## src/rtl/mult_div_seq_if.sv

```systemverilog
// Handshake bundle between the control unit and the mult/div sequencer.
// MULTDIV_ABORT_EN adds the abort line used for exception flush.
interface mult_div_seq_if #(
    parameter int WIDTH = 32
);
    logic             start;
    logic             op;
    logic [WIDTH-1:0] a;
    logic [WIDTH-1:0] b;
    logic             busy;
    logic             done;
    logic             div_zero;
    logic [WIDTH-1:0] hi;
    logic [WIDTH-1:0] lo;
`ifdef MULTDIV_ABORT_EN
    logic             abort;

    modport master (
        output start, op, a, b, abort,
        input  busy, done, div_zero, hi, lo
    );
    modport slave (
        input  start, op, a, b, abort,
        output busy, done, div_zero, hi, lo
    );
`else
    modport master (
        output start, op, a, b,
        input  busy, done, div_zero, hi, lo
    );
    modport slave (
        input  start, op, a, b,
        output busy, done, div_zero, hi, lo
    );
`endif
endinterface

```

## src/rtl/mult_div_seq.sv

```systemverilog
// Iterative signed mult (radix-2 Booth) / div (restoring) with HI/LO.
// Optional MULTDIV_ABORT_EN: abort input cancels a running operation.
module mult_div_seq #(
    parameter int WIDTH = 32
) (
    input  logic          clock,
    input  logic          reset,
    mult_div_seq_if.slave bus
);
    localparam int CW = $clog2(WIDTH);

    typedef enum logic [1:0] {
        IDLE,
        MULT,
        DIV,
        FINISH
    } state_t;

    state_t           state;
    state_t           state_n;
    logic [CW-1:0]    cnt;
    logic [WIDTH:0]   pa;
    logic [WIDTH-1:0] pq;
    logic             pq1;
    logic [WIDTH-1:0] mreg;
    logic             opr;
    logic             sa;
    logic             sq;
    logic             done_r;
    logic             dz_r;
    logic [WIDTH-1:0] hi_r;
    logic [WIDTH-1:0] lo_r;

    logic             ld;
    logic             fin;
    logic             dz_n;
    logic             aborting;
    logic [WIDTH:0]   msx;
    logic [WIDTH:0]   msum;
    logic [WIDTH:0]   rsh;
    logic [WIDTH:0]   trial;

    function automatic logic [WIDTH-1:0] mag(input logic [WIDTH-1:0] x);
        return x[WIDTH-1] ? -x : x;
    endfunction

    always_ff @(posedge clock or posedge reset) begin
        if (reset) state <= IDLE;
        else       state <= state_n;
    end

    always_comb begin
        state_n  = state;
        ld       = 1'b0;
        fin      = 1'b0;
        dz_n     = 1'b0;
        aborting = 1'b0;
`ifdef MULTDIV_ABORT_EN
        aborting = bus.abort && (state != IDLE);
`endif
        unique case (state)
            IDLE: begin
                if (bus.start) begin
                    if (bus.op && (bus.b == '0)) begin
                        dz_n = 1'b1;
                    end else begin
                        ld      = 1'b1;
                        state_n = bus.op ? DIV : MULT;
                    end
                end
            end
            MULT, DIV: begin
                if (cnt == '0) state_n = FINISH;
            end
            FINISH: begin
                fin     = 1'b1;
                state_n = IDLE;
            end
            default: state_n = IDLE;
        endcase
        if (aborting) begin
            state_n = IDLE;
            fin     = 1'b0;
        end
    end

    // Booth step: the extra sign bit in pa keeps -2^(W-1) multiplicands exact
    always_comb begin
        msx = {mreg[WIDTH-1], mreg};
        unique case ({pq[0], pq1})
            2'b01:   msum = pa + msx;
            2'b10:   msum = pa - msx;
            default: msum = pa;
        endcase
    end

    assign rsh   = {pa[WIDTH-1:0], pq[WIDTH-1]};
    assign trial = rsh - {1'b0, mreg};

    always_ff @(posedge clock or posedge reset) begin
        if (reset) begin
            cnt    <= '0;
            pa     <= '0;
            pq     <= '0;
            pq1    <= 1'b0;
            mreg   <= '0;
            opr    <= 1'b0;
            sa     <= 1'b0;
            sq     <= 1'b0;
            done_r <= 1'b0;
            dz_r   <= 1'b0;
            hi_r   <= '0;
            lo_r   <= '0;
        end else begin
            done_r <= fin | dz_n;
            dz_r   <= dz_n;
            if (ld) begin
                cnt <= CW'(WIDTH - 1);
                pa  <= '0;
                pq1 <= 1'b0;
                opr <= bus.op;
                sa  <= bus.a[WIDTH-1];
                sq  <= bus.a[WIDTH-1] ^ bus.b[WIDTH-1];
                if (bus.op) begin
                    pq   <= mag(bus.a);
                    mreg <= mag(bus.b);
                end else begin
                    pq   <= bus.b;
                    mreg <= bus.a;
                end
            end else if (state == MULT) begin
                pa  <= {msum[WIDTH], msum[WIDTH:1]};
                pq  <= {msum[0], pq[WIDTH-1:1]};
                pq1 <= pq[0];
            end else if (state == DIV) begin
                // restore on negative trial: keep the shifted remainder
                if (trial[WIDTH]) begin
                    pa <= rsh;
                    pq <= {pq[WIDTH-2:0], 1'b0};
                end else begin
                    pa <= trial;
                    pq <= {pq[WIDTH-2:0], 1'b1};
                end
            end
            if (((state == MULT) || (state == DIV)) && (cnt != '0))
                cnt <= cnt - CW'(1);
            if (fin) begin
                if (opr) begin
                    hi_r <= sa ? -pa[WIDTH-1:0] : pa[WIDTH-1:0];
                    lo_r <= sq ? -pq : pq;
                end else begin
                    hi_r <= pa[WIDTH-1:0];
                    lo_r <= pq;
                end
            end
        end
    end

    assign bus.busy     = (state != IDLE);
    assign bus.done     = done_r;
    assign bus.div_zero = dz_r;
    assign bus.hi       = hi_r;
    assign bus.lo       = lo_r;
endmodule

```

## src/flat_wrapper.sv

```systemverilog
// flat-port wrapper written by rule: the top's interface ports become plain ports
module mult_div_seq_flat 
#(
    parameter int WIDTH = 32
)
  (clock, reset, bus_start, bus_op, bus_a, bus_b, bus_busy, bus_done, bus_div_zero, bus_hi, bus_lo);
  mult_div_seq_if #(.WIDTH(WIDTH)) bus_i ();
  input  logic clock;
  input  logic reset;
  input wire logic [$bits(bus_i.start)-1:0] bus_start;
  input wire logic [$bits(bus_i.op)-1:0] bus_op;
  input wire logic [$bits(bus_i.a)-1:0] bus_a;
  input wire logic [$bits(bus_i.b)-1:0] bus_b;
  output wire logic [$bits(bus_i.busy)-1:0] bus_busy;
  output wire logic [$bits(bus_i.done)-1:0] bus_done;
  output wire logic [$bits(bus_i.div_zero)-1:0] bus_div_zero;
  output wire logic [$bits(bus_i.hi)-1:0] bus_hi;
  output wire logic [$bits(bus_i.lo)-1:0] bus_lo;
  assign bus_i.start = bus_start;
  assign bus_i.op = bus_op;
  assign bus_i.a = bus_a;
  assign bus_i.b = bus_b;
  assign bus_busy = bus_i.busy;
  assign bus_done = bus_i.done;
  assign bus_div_zero = bus_i.div_zero;
  assign bus_hi = bus_i.hi;
  assign bus_lo = bus_i.lo;
  mult_div_seq #(.WIDTH(WIDTH)) u_core (.clock(clock), .reset(reset), .bus(bus_i));
endmodule
```

## config.mk

```make
export PLATFORM = ihp-sg13g2
export DESIGN_NAME = mult_div_seq_flat
export DESIGN_NICKNAME = d
export VERILOG_FILES = /design/src/rtl/mult_div_seq_if.sv /design/src/rtl/mult_div_seq.sv /design/src/flat_wrapper.sv
export SDC_FILE = /design/constraint.sdc
export NUM_CORES = 1
export LEC_CHECK = 0
export ABC_CLOCK_PERIOD_IN_PS = 8100
export BUFFER_PORTS_ARGS = -buffer_cell sg13g2_buf_2
export CORE_MARGIN = 22
export CORE_UTILIZATION = 65
export CTS_CLUSTER_DIAMETER = 200
export CTS_CLUSTER_SIZE = 8
export DETAILED_ROUTE_END_ITERATION = 6
export PLACE_DENSITY_LB_ADDON = 0.1
export SLEW_MARGIN = 20
export SYNTH_ARGS = -nofsm -noshare
export SYNTH_HDL_FRONTEND = slang
export SYNTH_SLANG_ARGS = --single-unit
```

## constraint.sdc

```tcl
create_clock -name clock -period 8.1 [get_ports clock]
set_input_delay 1.62 -clock clock [delete_from_list [all_inputs] [get_ports clock]]
set_output_delay 1.62 -clock clock [all_outputs]
set_load 0.1 [all_outputs]
```

# [Yosys cells after proc, flatten, opt, wreduce, memory -nomap -nowiden]
# Index checks and enable logic that the tools add are counted.
[classes] add_sub_neg=8 multipliers=0 n_div=0 n_lt_le_gt_ge=0 eq_ne=8 shift=0 n_mux=33 n_bitwise=2 n_reduce_logical=13
[ops] operator="32-bit 2-to-1 mux" count=11
[ops] operator="33-bit 2-to-1 mux" count=4
[ops] operator="32-bit negator" count=4
[ops] operator="33-bit one-hot mux with 2 select lines" count=1
[ops] operator="33-bit adder" count=1
[ops] operator="33-bit by 32-bit subtractor with 33-bit output" count=1
[ops] operator="33-bit subtractor" count=1
[ops] operator="32-bit logical NOT" count=1
[ops] operator="1-bit 2-to-1 mux" count=10
[ops] operator="5-bit 2-to-1 mux" count=2
[ops] operator="2-bit 2-to-1 mux" count=4
[ops] operator="2-bit == test (second input constant)" count=3
[ops] operator="2-bit one-hot mux with 3 select lines" count=1
[ops] operator="2-bit nonzero test" count=3
[ops] operator="5-bit logical NOT" count=1
[ops] operator="5-bit nonzero test" count=1
[ops] operator="5-bit by 1-bit subtractor with 5-bit output (second input constant)" count=1
[ops] operator="2-bit by 1-bit == test with 1-bit output (second input constant)" count=2
[ops] operator="2-bit inequality test (second input constant)" count=2
[ops] operator="3-bit AND reduction" count=1
[ops] operator="3-bit nonzero test" count=1
[ops] operator="1-bit logical AND" count=2
[ops] operator="2-bit logical NOT" count=1
[ops] operator="2-bit by 1-bit inequality test with 1-bit output (second input constant)" count=1
[ops] operator="4 further kinds" count=4
[word_totals] reg_bits=174 latch_bits=0 ram_bits=0 rom_bits=0 in_bits=68 output_inout_bits=67 elab_cells=77 memories=0

# [Depth between registers and ports, before layout]
# Gate-level depths: netlist of the first run.
[depth] word_depth=7 depth_mapped=24 ltp_nobuf=17

# [Worst setup path after synthesis of the first run]
# Ideal clock, no wire load.
[synth_timing] kind="input -> register" from="input bus_b[0]" to="register u_core.pq[17]" setup_time_ns=0.119 arrival_ns=4.106 required_ns=7.981 path_slack_ns=3.875 cell_stages=24 path_buffers=9 cell_sequence="buf_4 nor4_2 nand3b_1 buf_2 or4_1 buf_1 or4_1 buf_1 or3_1 or4_1 or2_1 buf_2 nor3_2 nand2b_2 nor3_2 nand4_1 and2_1 buf_1 nand2_1 buf_4 buf_8 buf_8 o21ai_1 a21o_1"
[synth_via] elab_chain_len=6 word_cells_on_any_way=7 classes_between="4 x mux; 3 x reduce/logical"
[synth_rtl] item="start, declared" line_no="flat_wrapper.sv:13" rtl="input wire logic [$bits(bus_i.b)-1:0] bus_b;"
[synth_rtl] item="32-bit logical NOT (*)" line_no="mult_div_seq.sv:64" rtl="if (bus.op && (bus.b == '0)) begin"
[synth_rtl] item="1-bit logical AND (*)" line_no="mult_div_seq.sv:64"
[synth_rtl] item="1-bit 2-to-1 mux (*)" line_no="mult_div_seq.sv:64"
[synth_rtl] item="1-bit 2-to-1 mux (*)" line_no="mult_div_seq.sv:63" rtl="if (bus.start) begin"
[synth_rtl] item="1-bit 2-to-1 mux (*)" line_no="mult_div_seq.sv:61" rtl="unique case (state)"
[synth_rtl] item="3-bit nonzero test (no line) or 32-bit 2-to-1 mux (tied branches)"
[synth_rtl] item="end signal, assigned" line_no="mult_div_seq.sv:125" rtl="pq <= mag(bus.a);"
[synth_rtl] item="end signal, assigned" line_no="mult_div_seq.sv:128" rtl="pq <= bus.b;"
[synth_rtl] item="end signal, assigned" line_no="mult_div_seq.sv:133" rtl="pq <= {msum[0], pq[WIDTH-1:1]};"
[synth_rtl] item="end, declared" line_no="mult_div_seq.sv:23" rtl="logic [WIDTH-1:0] pq;"
# Every way passes the cells marked *; elsewhere a longest branch is shown, timed or not.
# A chain may end at the register's enable or synchronous reset.

# [Worst setup path in the final report of the first run]
[layout_timing] from="input bus_b[0]" to="register u_core.mreg[11]"
[layout_via] elab_chain_len=5 word_cells_on_any_way=8 classes_between="1 x add/sub; 5 x mux; 2 x reduce/logical"
[layout_rtl] item="parallel branches: the longest is 5 deep, another holds 32-bit negator"
[layout_rtl] item="end signal, assigned" line_no="mult_div_seq.sv:126" rtl="mreg <= mag(bus.b);"
[layout_rtl] item="end signal, assigned" line_no="mult_div_seq.sv:129" rtl="mreg <= bus.a;"
[layout_rtl] item="end, declared" line_no="mult_div_seq.sv:25" rtl="logic [WIDTH-1:0] mreg;"
# Parallel ways; which one is timed is not known.

==> flow_metrics.env, run 1 <==
export IMPL_outcome="complete, but fails checks"
export IMPL_violations_in_the_final_reports="max-fanout violations"
export IMPL_min_from="u_core.bus.hi[29]"
export IMPL_yosysWarnings=1
export IMPL_sw_frac_of_total=0.452
export IMPL_final_hold_viol_count=0
export IMPL_cts_hold_bufs=0
export IMPL_wire_per_inst_um=27.7
export IMPL_timing_rr_start="u_core.mreg[6]"
export IMPL_layout_worst_path_cycle_share=0.609
export IMPL_wl_metal2_mm=32.7
export IMPL_io_pin_count=135
export IMPL_grt_pass1_vias=15499
export IMPL_finalMaxSlewViolations=0
export IMPL_power_switching_mw=2.94
export IMPL_fin_skew_ps=11.0
export IMPL_drv_cap=0
export IMPL_grt_usage=0.134
export IMPL_share_of_power_burned_in_registers=0.306
export IMPL_drt_pass1_iterations=5
export IMPL_max_freq_ghz=0.203
export IMPL_finalWorstPathRequiredPeriod_ps=4930
export IMPL_total_number_of_vias=16429
export IMPL_post_synth_instance_area_sq_um=29700
export IMPL_core_sq_um=45200
export IMPL_critPathCaptureType="register"
export IMPL_post_synth_num_cell_types=41
export IMPL_maxSlewHeadroom=0.815
export IMPL_pwr_share_comb=0.556
export IMPL_post_dp_cell_area_sq_um=29600
export IMPL_avgViaCountPerCell=6.68
export IMPL_clock_latency_ps=380
export IMPL_detailed_place_hpwl_mm=55.2
export IMPL_postSynthNetCount=2409
export IMPL_initial_core_util=0.657
export IMPL_initial_antenna_violation_count=0
export IMPL_layout_commonest_cell="sg13g2_nand2_1"
export IMPL_row_count=56
export IMPL_diodes=0
export IMPL_cts_htree_levels=5
export IMPL_synth_yosys_seq_area_share=0.287
export IMPL_cts_path_max_buffers=3
export IMPL_tritoncts="built"
export IMPL_die_width_um=258
export IMPL_drt_initial_drc_count=1242
export IMPL_design_die_area_sq_um=66400
export IMPL_summed_area_of_non_filler_cells_in_the_final_layout_sq_um=31200
export IMPL_final_setup_viol_count=0
export IMPL_worst_tran_pin_value_ps=464
export IMPL_cts_root_buffer_cell="sg13g2_buf_8"
export IMPL_syn_inst=2341
export IMPL_register_bit_count_reported_by_yosys=174
export IMPL_grt_setup_unrepaired="no"
export IMPL_place_worst_setup_slack_ps=2870
export IMPL_grt_max_degree=17
export IMPL_worst_endpoint_required_ps=8330
export IMPL_crit_arrival_ps=5170
export IMPL_fanout_violations=1
export IMPL_chipHeight_um=258
export IMPL_worst_ir_drop_vdd_mv=4.62
export IMPL_fin_ws_ps=3170
export IMPL_holdCritPathClass="reg -> reg"
export IMPL_drt_total_wl_mm=68.2
export IMPL_area_of_the_multi_input_gates_sq_um=17800
export IMPL_ant_nets=0
export IMPL_routabilityCongestion=0.596
export IMPL_seqCellArea_sq_um=8520
export IMPL_worstReg2RegEnd="u_core.pa[9]"
export IMPL_finalNetCount=2514
export IMPL_placement_io_buffers=134
export IMPL_tritoncts_num_buffers=49
export IMPL_setup_total_negative_slack_ps=0
export IMPL_post_cts_setup_buffer_count=0
export IMPL_fill_cells=2346
export IMPL_detailroute_wirelength_metal4_mm=4.97
export IMPL_cts_reportedPaths_clkPinSlew_ps=30
export IMPL_setup_worst_path_class="in -> reg"
export IMPL_timing_reg2reg_worst_path_depth=21
export IMPL_clock_sinks=174
export IMPL_layout_cells_most_common_list="sg13g2_nand2_1 (325), sg13g2_o21ai_1 (317), sg13g2_buf_1 (228)"
export IMPL_critical_path_peak_fanout=8
export IMPL_cp_start_kind="input port"
export IMPL_syn_to_layout_area_delta_pct=5.01
export IMPL_worst_hold_path_endpoint="u_core.bus.hi[29]"
export IMPL_utilization=0.690
export IMPL_whs_path_depth=2
export IMPL_power_density_nw_per_um2=208
export IMPL_power_clock_fraction=0.138
export IMPL_layout_drive_gt1_share=0.0944
export IMPL_route_metal3_wl_mm=30.5
export IMPL_route_detailed_drc=0
export IMPL_p_int_mw=3.55
export IMPL_post_synth_cell_area_avg_sq_um=12.7
export IMPL_tapCellCount=0
export IMPL_cellLeakagePower_nw=1040
export IMPL_overflow=0
export IMPL_wire_length_of_the_first_global_routing_pass_mm=105
export IMPL_cts_repair_resize_count=0
export IMPL_timing_reg2reg_setup_slack_ps=4010
==> how the worst max path moves through the flow <==
stage,from,endpoint,slack (ps),depth (start not counted)
2_1_floorplan,reset,u_core.bus.div_zero,3320,1
3_3_place_gp,bus_b[0],u_core.mreg[10],3020,22
3_5_place_dp,bus_b[0],u_core.mreg[11],2870,22
4_1_cts,bus_b[0],u_core.mreg[11],3240,22
5_1_grt,bus_b[0],u_core.mreg[11],2920,22
6_report,bus_b[0],u_core.mreg[11],3170,22
==> cells by family (layout without fill, tap and decap cells) <==
group / count (synthesis) / in the layout / share of synthesized area
AO/OA/AOI/OAI: 577 / 577 / 0.189
XOR/XNOR: 262 / 262 / 0.128
buffers and inverters: 378 / 495 / 0.113
flip-flops: 174 / 174 / 0.287
multiplexers: 14 / 14 / 0.00923
AND/OR/NAND/NOR: 936 / 936 / 0.273
==> power groups by stage <==
stage | Clock [mW] | Sequential [mW] | Combinational, mW
5_1_grt | 0.935 | 2.02 | 3.92
4_1_cts | 0.901 | 1.98 | 3.55
3_3_place_gp | 0 | 1.98 | 3.44
2_1_floorplan | 0 | 2.23 | 2.74
3_5_place_dp | 0 | 1.99 | 3.53
6_report | 0.897 | 1.98 | 3.61
==> flip-flops by register name (all words and copies together), names as in the netlist <==
register and flops:
u_core.opr 1, u_core.state 2, u_core.sa 1, u_core.bus.div_zero 1, u_core.pa 33, u_core.bus.done 1, u_core.mreg 32, u_core.pq1 1
u_core.bus.hi 32, u_core.sq 1, u_core.pq 32, u_core.bus.lo 32, u_core.cnt 5
==> layer usage <==
layer,GRT usage,vias up,share of wire
Metal1,-,8126,-
Metal2,0.331,7565,0.48
Metal4,0.00803,10,0.073
Metal5,0,-,0.00069
Metal3,0.211,728,0.45
==> per-stage QoR <==
step	hold slack (ps)	total power, mW	cells
after floorplan	271	4.97	2341
after detailed placement	275	5.52	2395
after global routing	295	6.87	2458
after CTS	283	6.44	2458
final	277	6.49	2458
after global placement	269	5.42	2395
==> layout make-up <==
class / count / share of cell area
clock inverter: 14 / 0.00244
clock buffer: 49 / 0.0482
sequential: 174 / 0.273
multi-input combinational: 1789 / 0.571
timing repair buffer: 362 / 0.0921
inverter: 70 / 0.0129
==> synthesized netlist by cell type (all sizes together) <==
| cell type | instances | area (sq um) |
|---|---|---|
| dfrbpq | 174 | 8520 |
| mux4 | 1 | 38.1 |
| nor2 | 216 | 1610 |
| nand2 | 327 | 2380 |
| and2 | 38 | 345 |
| or4 | 12 | 174 |
| inv | 70 | 401 |
| nand3b | 13 | 165 |
| nand4 | 25 | 272 |
| a221oi | 32 | 464 |
| or3 | 17 | 216 |
| buf | 308 | 2960 |
| mux2 | 13 | 236 |
| nor4 | 24 | 381 |
| nor3 | 62 | 650 |
| a21oi | 143 | 1310 |
| or2 | 22 | 200 |
| a21o | 25 | 319 |
| o21ai | 317 | 2880 |
| and4 | 5 | 72.6 |
| nand3 | 68 | 617 |
| nand2b | 47 | 443 |
| nor2b | 51 | 466 |
| xnor2 | 172 | 2500 |
| a22oi | 60 | 651 |
| and3 | 9 | 114 |
| xor2 | 90 | 1310 |
==> worst max-delay path, stage by stage <==
cell and delay, ps:
sg13g2_buf_2 100, sg13g2_nor4_2 180, sg13g2_nand3b_1 220, sg13g2_or4_1 260, sg13g2_or4_1 230, sg13g2_or3_1 180
sg13g2_or4_1 180, sg13g2_or2_1 140, sg13g2_nor3_2 100, sg13g2_nand2b_2 100, sg13g2_nor3_2 170, sg13g2_nand4_1 200
sg13g2_and2_1 150, sg13g2_nand2_1 120, sg13g2_buf_1 200, sg13g2_buf_1 180, sg13g2_buf_1 170, sg13g2_buf_1 160
sg13g2_buf_1 170, sg13g2_buf_1 190, sg13g2_nand2_1 90, sg13g2_o21ai_1 50
(Power assumes the default switching activity.)
==> inputs of run 2 (changes only) <==
Settings changed: ABC_CLOCK_PERIOD_IN_PS 8100 to 5100, CORE_UTILIZATION 65 to 63.
Clock period 8.1 ns to 5.1 ns, I/O delays scaled along.
==> run 2 against run 1 <==
The flow still finishes with violations (max-fanout violations). Clock power up 61%. Sequential power up 60%. Total power up 58%. Die area up 2.6%. Combinational power up 57%. Clock skew down 1.4 ps. Final cell count down 0.33%. Sequential cell count unchanged. Via count down 0.61%. Critical path type is now reg -> reg.
==> flow_metrics.env, run 2 (same netlist as run 1, synthesis figures left out) <==
export IMPL_fill_cells=2465
export IMPL_wire_per_inst_um=27.5
export IMPL_overflow=0
export IMPL_drt_pass1_iterations=5
export IMPL_tapCellCount=0
export IMPL_worst_tran_pin_value_ps=451
export IMPL_critical_path_max_stage_delay_ps=280
export IMPL_grt_usage=0.129
export IMPL_crit_family="compound AO/OA/AOI/OAI gates"
export IMPL_critPathCaptureType="register"
export IMPL_finalNetCount=2506
export IMPL_worstReg2RegEnd="u_core.pa[3]"
export IMPL_min_from="u_core.bus.hi[18]"
export IMPL_detailed_place_hpwl_mm=54.0
export IMPL_initial_core_util=0.635
export IMPL_drv_cap=0
export IMPL_drt_initial_drc_count=1238
export IMPL_violations_in_the_final_reports="max-fanout violations"
export IMPL_groute_layer_metal4_usage=0.00433
export IMPL_cp_buffers_inverters=5
export IMPL_core_sq_um=46700
export IMPL_placement_io_buffers=134
export IMPL_fin_skew_ps=9.57
export IMPL_ant_nets=0
export IMPL_finalWorstPathRequiredPeriod_ps=4050
export IMPL_wire_length_of_the_first_global_routing_pass_mm=106
export IMPL_top_register="u_core.pa"
export IMPL_final_hold_viol_count=0
export IMPL_syn_to_layout_area_delta_pct=4.82
export IMPL_row_count=57
export IMPL_outcome="complete, but fails checks"
export IMPL_global_route_peak_usage_layer="Metal2"
export IMPL_layout_drive_gt1_share=0.0951
export IMPL_post_cts_setup_buffer_count=0
export IMPL_drt_total_wl_mm=67.5
export IMPL_cp_start_kind="register"
export IMPL_clock_latency_ps=380
export IMPL_cellLeakagePower_nw=1140
export IMPL_setup_total_negative_slack_ps=0
export IMPL_cts_hold_bufs=0
export IMPL_startpoint="u_core.mreg[4]"
export IMPL_worst_ir_drop_vdd_mv=7.97
export IMPL_chipHeight_um=261
export IMPL_timing_reg2reg_worst_path_depth=21
export IMPL_max_freq_ghz=0.247
export IMPL_cts_root_buffer_cell="sg13g2_buf_8"
export IMPL_cts_path_max_buffers=3
export IMPL_utilization=0.666
export IMPL_grt_setup_unrepaired="no"
export IMPL_worst_endpoint_required_ps=5350
export IMPL_layout_commonest_cell="sg13g2_nand2_1"
export IMPL_tritoncts_num_buffers=49
export IMPL_fanout_violations=1
export IMPL_timing_rr_start="u_core.mreg[4]"
export IMPL_holdCritPathClass="reg -> reg"
export IMPL_place_worst_setup_slack_ps=809
export IMPL_avgViaCountPerCell=6.66
export IMPL_initial_antenna_violation_count=0
export IMPL_use_metal2=0.327
export IMPL_grt_pass1_vias=15636
export IMPL_crit_arrival_ps=4300
export IMPL_whs_path_depth=2
export IMPL_routabilityCongestion=0.565
export IMPL_clock_sinks=174
export IMPL_metal3_usage=0.200
export IMPL_final_setup_viol_count=0
export IMPL_die_width_um=261
export IMPL_power_density_nw_per_um2=330
export IMPL_layout_worst_path_cycle_share=0.795
export IMPL_diodes=0
export IMPL_critical_path_peak_fanout=8
export IMPL_grt_max_degree=17
export IMPL_total_number_of_vias=16328
export IMPL_fin_ws_ps=1050
export IMPL_timing_critical_path_slowest_stage_cell="sg13g2_xnor2_1"
export IMPL_finalMaxSlewViolations=0
export IMPL_timing_reg2reg_setup_slack_ps=1050
export IMPL_worst_hold_path_endpoint="u_core.bus.hi[18]"
export IMPL_largest_register_ffs=33
export IMPL_maxSlewHeadroom=0.820
export IMPL_route_detailed_drc=0
export IMPL_worstPathCellList="buf_1 > inv_2 > a221oi_1 > and3_1 > a22oi_1 > a21o_1 > a221oi_1 > or4_1 > nand4_1 > nand3_1 > a221oi_1 > o21ai_1 > a221oi_1 > nor3_2 > xnor2_1 > buf_1 > buf_1 > buf_1 > nor2_2 > xnor2_1 > o21ai_1"
export IMPL_cts_reportedPaths_clkPinSlew_ps=30
export IMPL_cts_htree_levels=5
export IMPL_cts_repair_resize_count=0
export IMPL_layout_cells_most_common_list="sg13g2_nand2_1 (325), sg13g2_o21ai_1 (317), sg13g2_buf_1 (219)"
export IMPL_setup_worst_path_class="reg -> reg"
export IMPL_design_die_area_sq_um=68200
export IMPL_io_pin_count=135
export IMPL_tritoncts="built"
run 2: cell type report:
type                    instances  area, sq um  share of cell area
repair buffers                354         2810              0.0904
inverters                      70          401              0.0129
flip-flops and latches        174         8520               0.274
multi-input cells            1789        17800               0.572
clock buffers                  49         1500              0.0483
clock inverters                14         76.2             0.00245
run 2: layer usage:
layer / vias to the layer above / routed length (um)
Metal5: - / 215
Metal4: 17 / 4030
Metal3: 633 / 29600
Metal2: 7566 / 33600
Metal1: 8112 / -
run 2: report_power, final:
group / total, mW / internal [mW] / switching (mW)
Combinational: 5.68 / 2.00 / 3.68
Sequential: 3.16 / 2.70 / 0.453
Clock: 1.44 / 0.940 / 0.495
Total: 10.3 / 5.64 / 4.63
run 2: stage by stage:
step / cells / instance area (sq um) / power, mW / hold slack [ps]
after floorplan: 2341 / 29700 / 7.89 / 271
after CTS: 2450 / 31100 / 10.2 / 282
after global routing: 2450 / 31100 / 10.9 / 292
after global placement: 2387 / 29500 / 8.60 / 270
after detailed placement: 2387 / 29500 / 8.73 / 275
final: 2450 / 31100 / 10.3 / 278
run 2: tightest hold or removal path: stages, from the launching register on:
cell             delay, ps
sg13g2_dfrbpq_1        170
sg13g2_nand2_1          30
sg13g2_o21ai_1          40
run 2: how the worst max path moves through the flow:
stage	endpoint	cells past startpoint
4_1_cts	u_core.pa[3]	21
2_1_floorplan	u_core.bus.div_zero	1
5_1_grt	u_core.pa[3]	21
6_report	u_core.pa[3]	21
3_3_place_gp	u_core.pa[15]	19
3_5_place_dp	u_core.pa[8]	19
==> inputs of run 3 (changes only) <==
Settings changed: ABC_CLOCK_PERIOD_IN_PS 5100 to 3300, CORE_UTILIZATION 63 to 57.
Clock period 5.1 ns to 3.3 ns, I/O delays scaled along.
==> run 3 against run 2 <==
The flow still finishes with violations (max-fanout violations). Die area increased by 8.7%. First-iteration DRC count fell by 9.5%. Critical path depth did not move. Sequential share of layout area decreased by 1.3 points. Wire length increased by 3.2%. Register-to-register slack worse by 950 ps. Final cell count grew 5.8%. Combinational power is 70% higher. Critical endpoint is now u_core.pa[29]. Core utilization decreased by 3.4 points. Global-route usage down 0.82 points. Clock skew grew 1.5 ps. Hold slack got worse by 1.0 ps.
==> flow_metrics.env, run 3 (same netlist as run 1, synthesis figures left out) <==
export IMPL_outcome="complete, but fails checks"
export IMPL_violations_in_the_final_reports="max-fanout violations"
export IMPL_fill_cells=2881
export IMPL_syn_to_layout_area_delta_pct=10.1
export IMPL_design_die_area_sq_um=74100
export IMPL_final_hold_viol_count=0
export IMPL_cellLeakagePower_nw=1360
export IMPL_ant_nets=0
export IMPL_max_freq_ghz=0.312
export IMPL_layout_cells_most_common_list="sg13g2_nand2_1 (325), sg13g2_o21ai_1 (317), sg13g2_buf_1 (299)"
export IMPL_clock_latency_ps=380
export IMPL_critical_path_peak_fanout=5
export IMPL_worst_endpoint_required_ps=3550
export IMPL_grt_max_degree=17
export IMPL_crit_arrival_ps=3450
export IMPL_io_pin_count=135
export IMPL_cts_reportedPaths_clkPinSlew_ps=30
export IMPL_wire_length_of_the_first_global_routing_pass_mm=106
export IMPL_drt_total_wl_mm=69.6
export IMPL_wire_per_inst_um=26.9
export IMPL_cp_start_kind="register"
export IMPL_power_density_nw_per_um2=512
export IMPL_core_sq_um=51700
export IMPL_tritoncts="built"
export IMPL_finalNetCount=2647
export IMPL_die_width_um=272
export IMPL_diodes=0
export IMPL_final_instance_count_excl_fill=2591
export IMPL_setup_worst_path_class="reg -> reg"
export IMPL_tritoncts_num_buffers=49
export IMPL_routabilityCongestion=0.559
export IMPL_grt_pass1_vias=15731
export IMPL_chipHeight_um=272
export IMPL_grt_setup_unrepaired="yes"
export IMPL_drt_pass1_iterations=5
export IMPL_clock_sinks=174
export IMPL_finalWorstPathRequiredPeriod_ps=3200
export IMPL_layout_commonest_cell="sg13g2_nand2_1"
export IMPL_finalMaxSlewViolations=0
export IMPL_row_count=60
export IMPL_initial_antenna_violation_count=0
export IMPL_cts_root_buffer_cell="sg13g2_buf_8"
export IMPL_worst_ir_drop_vdd_mv=14.3
export IMPL_worst_tran_pin_value_ps=510
export IMPL_largest_register_ffs=33
export IMPL_fin_skew_ps=11.0
export IMPL_overflow=0
export IMPL_drv_cap=0
export IMPL_top_register="u_core.pa"
export IMPL_placement_io_buffers=134
export IMPL_route_detailed_drc=0
export IMPL_detailed_place_hpwl_mm=55.8
export IMPL_cts_path_max_buffers=3
export IMPL_holdCritPathClass="reg -> reg"
export IMPL_tapCellCount=0
export IMPL_total_placed_cells_including_tap_cells=2488
export IMPL_initial_core_util=0.574
export IMPL_total_number_of_vias=16597
export IMPL_maxSlewHeadroom=0.797
export IMPL_critPathCaptureType="register"
export IMPL_utilization=0.632
export IMPL_drt_initial_drc_count=1121
export IMPL_fanout_violations=1
export IMPL_final_setup_viol_count=0
export IMPL_layout_drive_gt1_share=0.122
export IMPL_avgViaCountPerCell=6.41
export IMPL_grt_usage=0.121
export IMPL_layout_worst_path_cycle_share=0.970
export IMPL_finalPower_mw=16.7
export IMPL_cts_htree_levels=5
==> run 3: path summary, 6_finish.rpt <==
check / from / depth (start not counted) / slack (ps) / end
min in group asynchronous: reset / 2 / 630 / u_core.bus.hi[21]
hold reg to reg: u_core.bus.hi[18] / 2 / 280 / u_core.bus.hi[18]
setup reg to reg: u_core.mreg[5] / 21 / 100 / u_core.pa[29]
hold / removal: u_core.bus.hi[18] / 2 / 280 / u_core.bus.hi[18]
setup / recovery: u_core.mreg[5] / 21 / 100 / u_core.pa[29]
max in group asynchronous: reset / 5 / 1910 / u_core.mreg[10]
==> run 3: power by group <==
group	switching [mW]	total, mW	internal, mW
Clock	0.761	2.21	1.45
Combinational	5.92	9.66	3.73
Sequential	0.665	4.85	4.19
==> run 3: area by class of cell <==
cell class | instances | area (sq um) | share of cell area
Sequential cell | 174 | 8540 | 0.261
Clock buffer | 49 | 1500 | 0.0460
Multi-Input combinational cell | 1789 | 17900 | 0.547
Clock inverter | 14 | 76.2 | 0.00233
Timing Repair Buffer | 495 | 4290 | 0.131
Inverter | 70 | 405 | 0.0124
==> run 3: stage by stage <==
stage / setup TNS (ps) / worst slack [ps] / hold WS [ps] / instance area, sq um
global placement: -1.63 / -1.24 / 270 / 30600
finish: 0 / 99.1 / 277 / 32700
floorplan: 0 / 35.1 / 271 / 29700
global route: -915 / -88.3 / 292 / 32700
detailed placement: -2700 / -102 / 275 / 30600
CTS: 0 / 6.61 / 282 / 32200
==> run 3: worst max-delay path, stage by stage, from the launching register on <==
cell             delay (ps)
sg13g2_dfrbpq_2         240
sg13g2_inv_8             40
sg13g2_a221oi_1         170
sg13g2_buf_2            130
sg13g2_and3_1           120
sg13g2_a22oi_1           70
sg13g2_buf_2            110
sg13g2_a21o_1           140
sg13g2_a221oi_1         220
sg13g2_or4_1            190
sg13g2_nand4_1          170
sg13g2_nand3_1          150
sg13g2_a221oi_1         100
sg13g2_o21ai_1          210
sg13g2_a221oi_1         150
sg13g2_nor3_2           140
sg13g2_xnor2_1          190
sg13g2_buf_4            180
sg13g2_buf_8             80
sg13g2_or3_1             80
sg13g2_a21oi_2           60
sg13g2_or3_1            150
==> run 3: repair_timing <==
item / in CTS / in global routing
hold endpoints to repair: 0 / 0
pin swaps: 4 / 46
setup endpoints to repair: 2 / 34
hold buffers: 0 / 0
gates resized for setup: 1 / 43
setup buffers: 4 / 36
==> run 3: per-layer routing <==
layer	share of wire	track usage	up-vias	wire, um
Metal1	-	-	8383	-
Metal2	0.51	0.308	7641	35800
Metal3	0.43	0.187	567	30100
Metal4	0.052	0.00331	6	3630
Metal5	0.00095	0	-	66
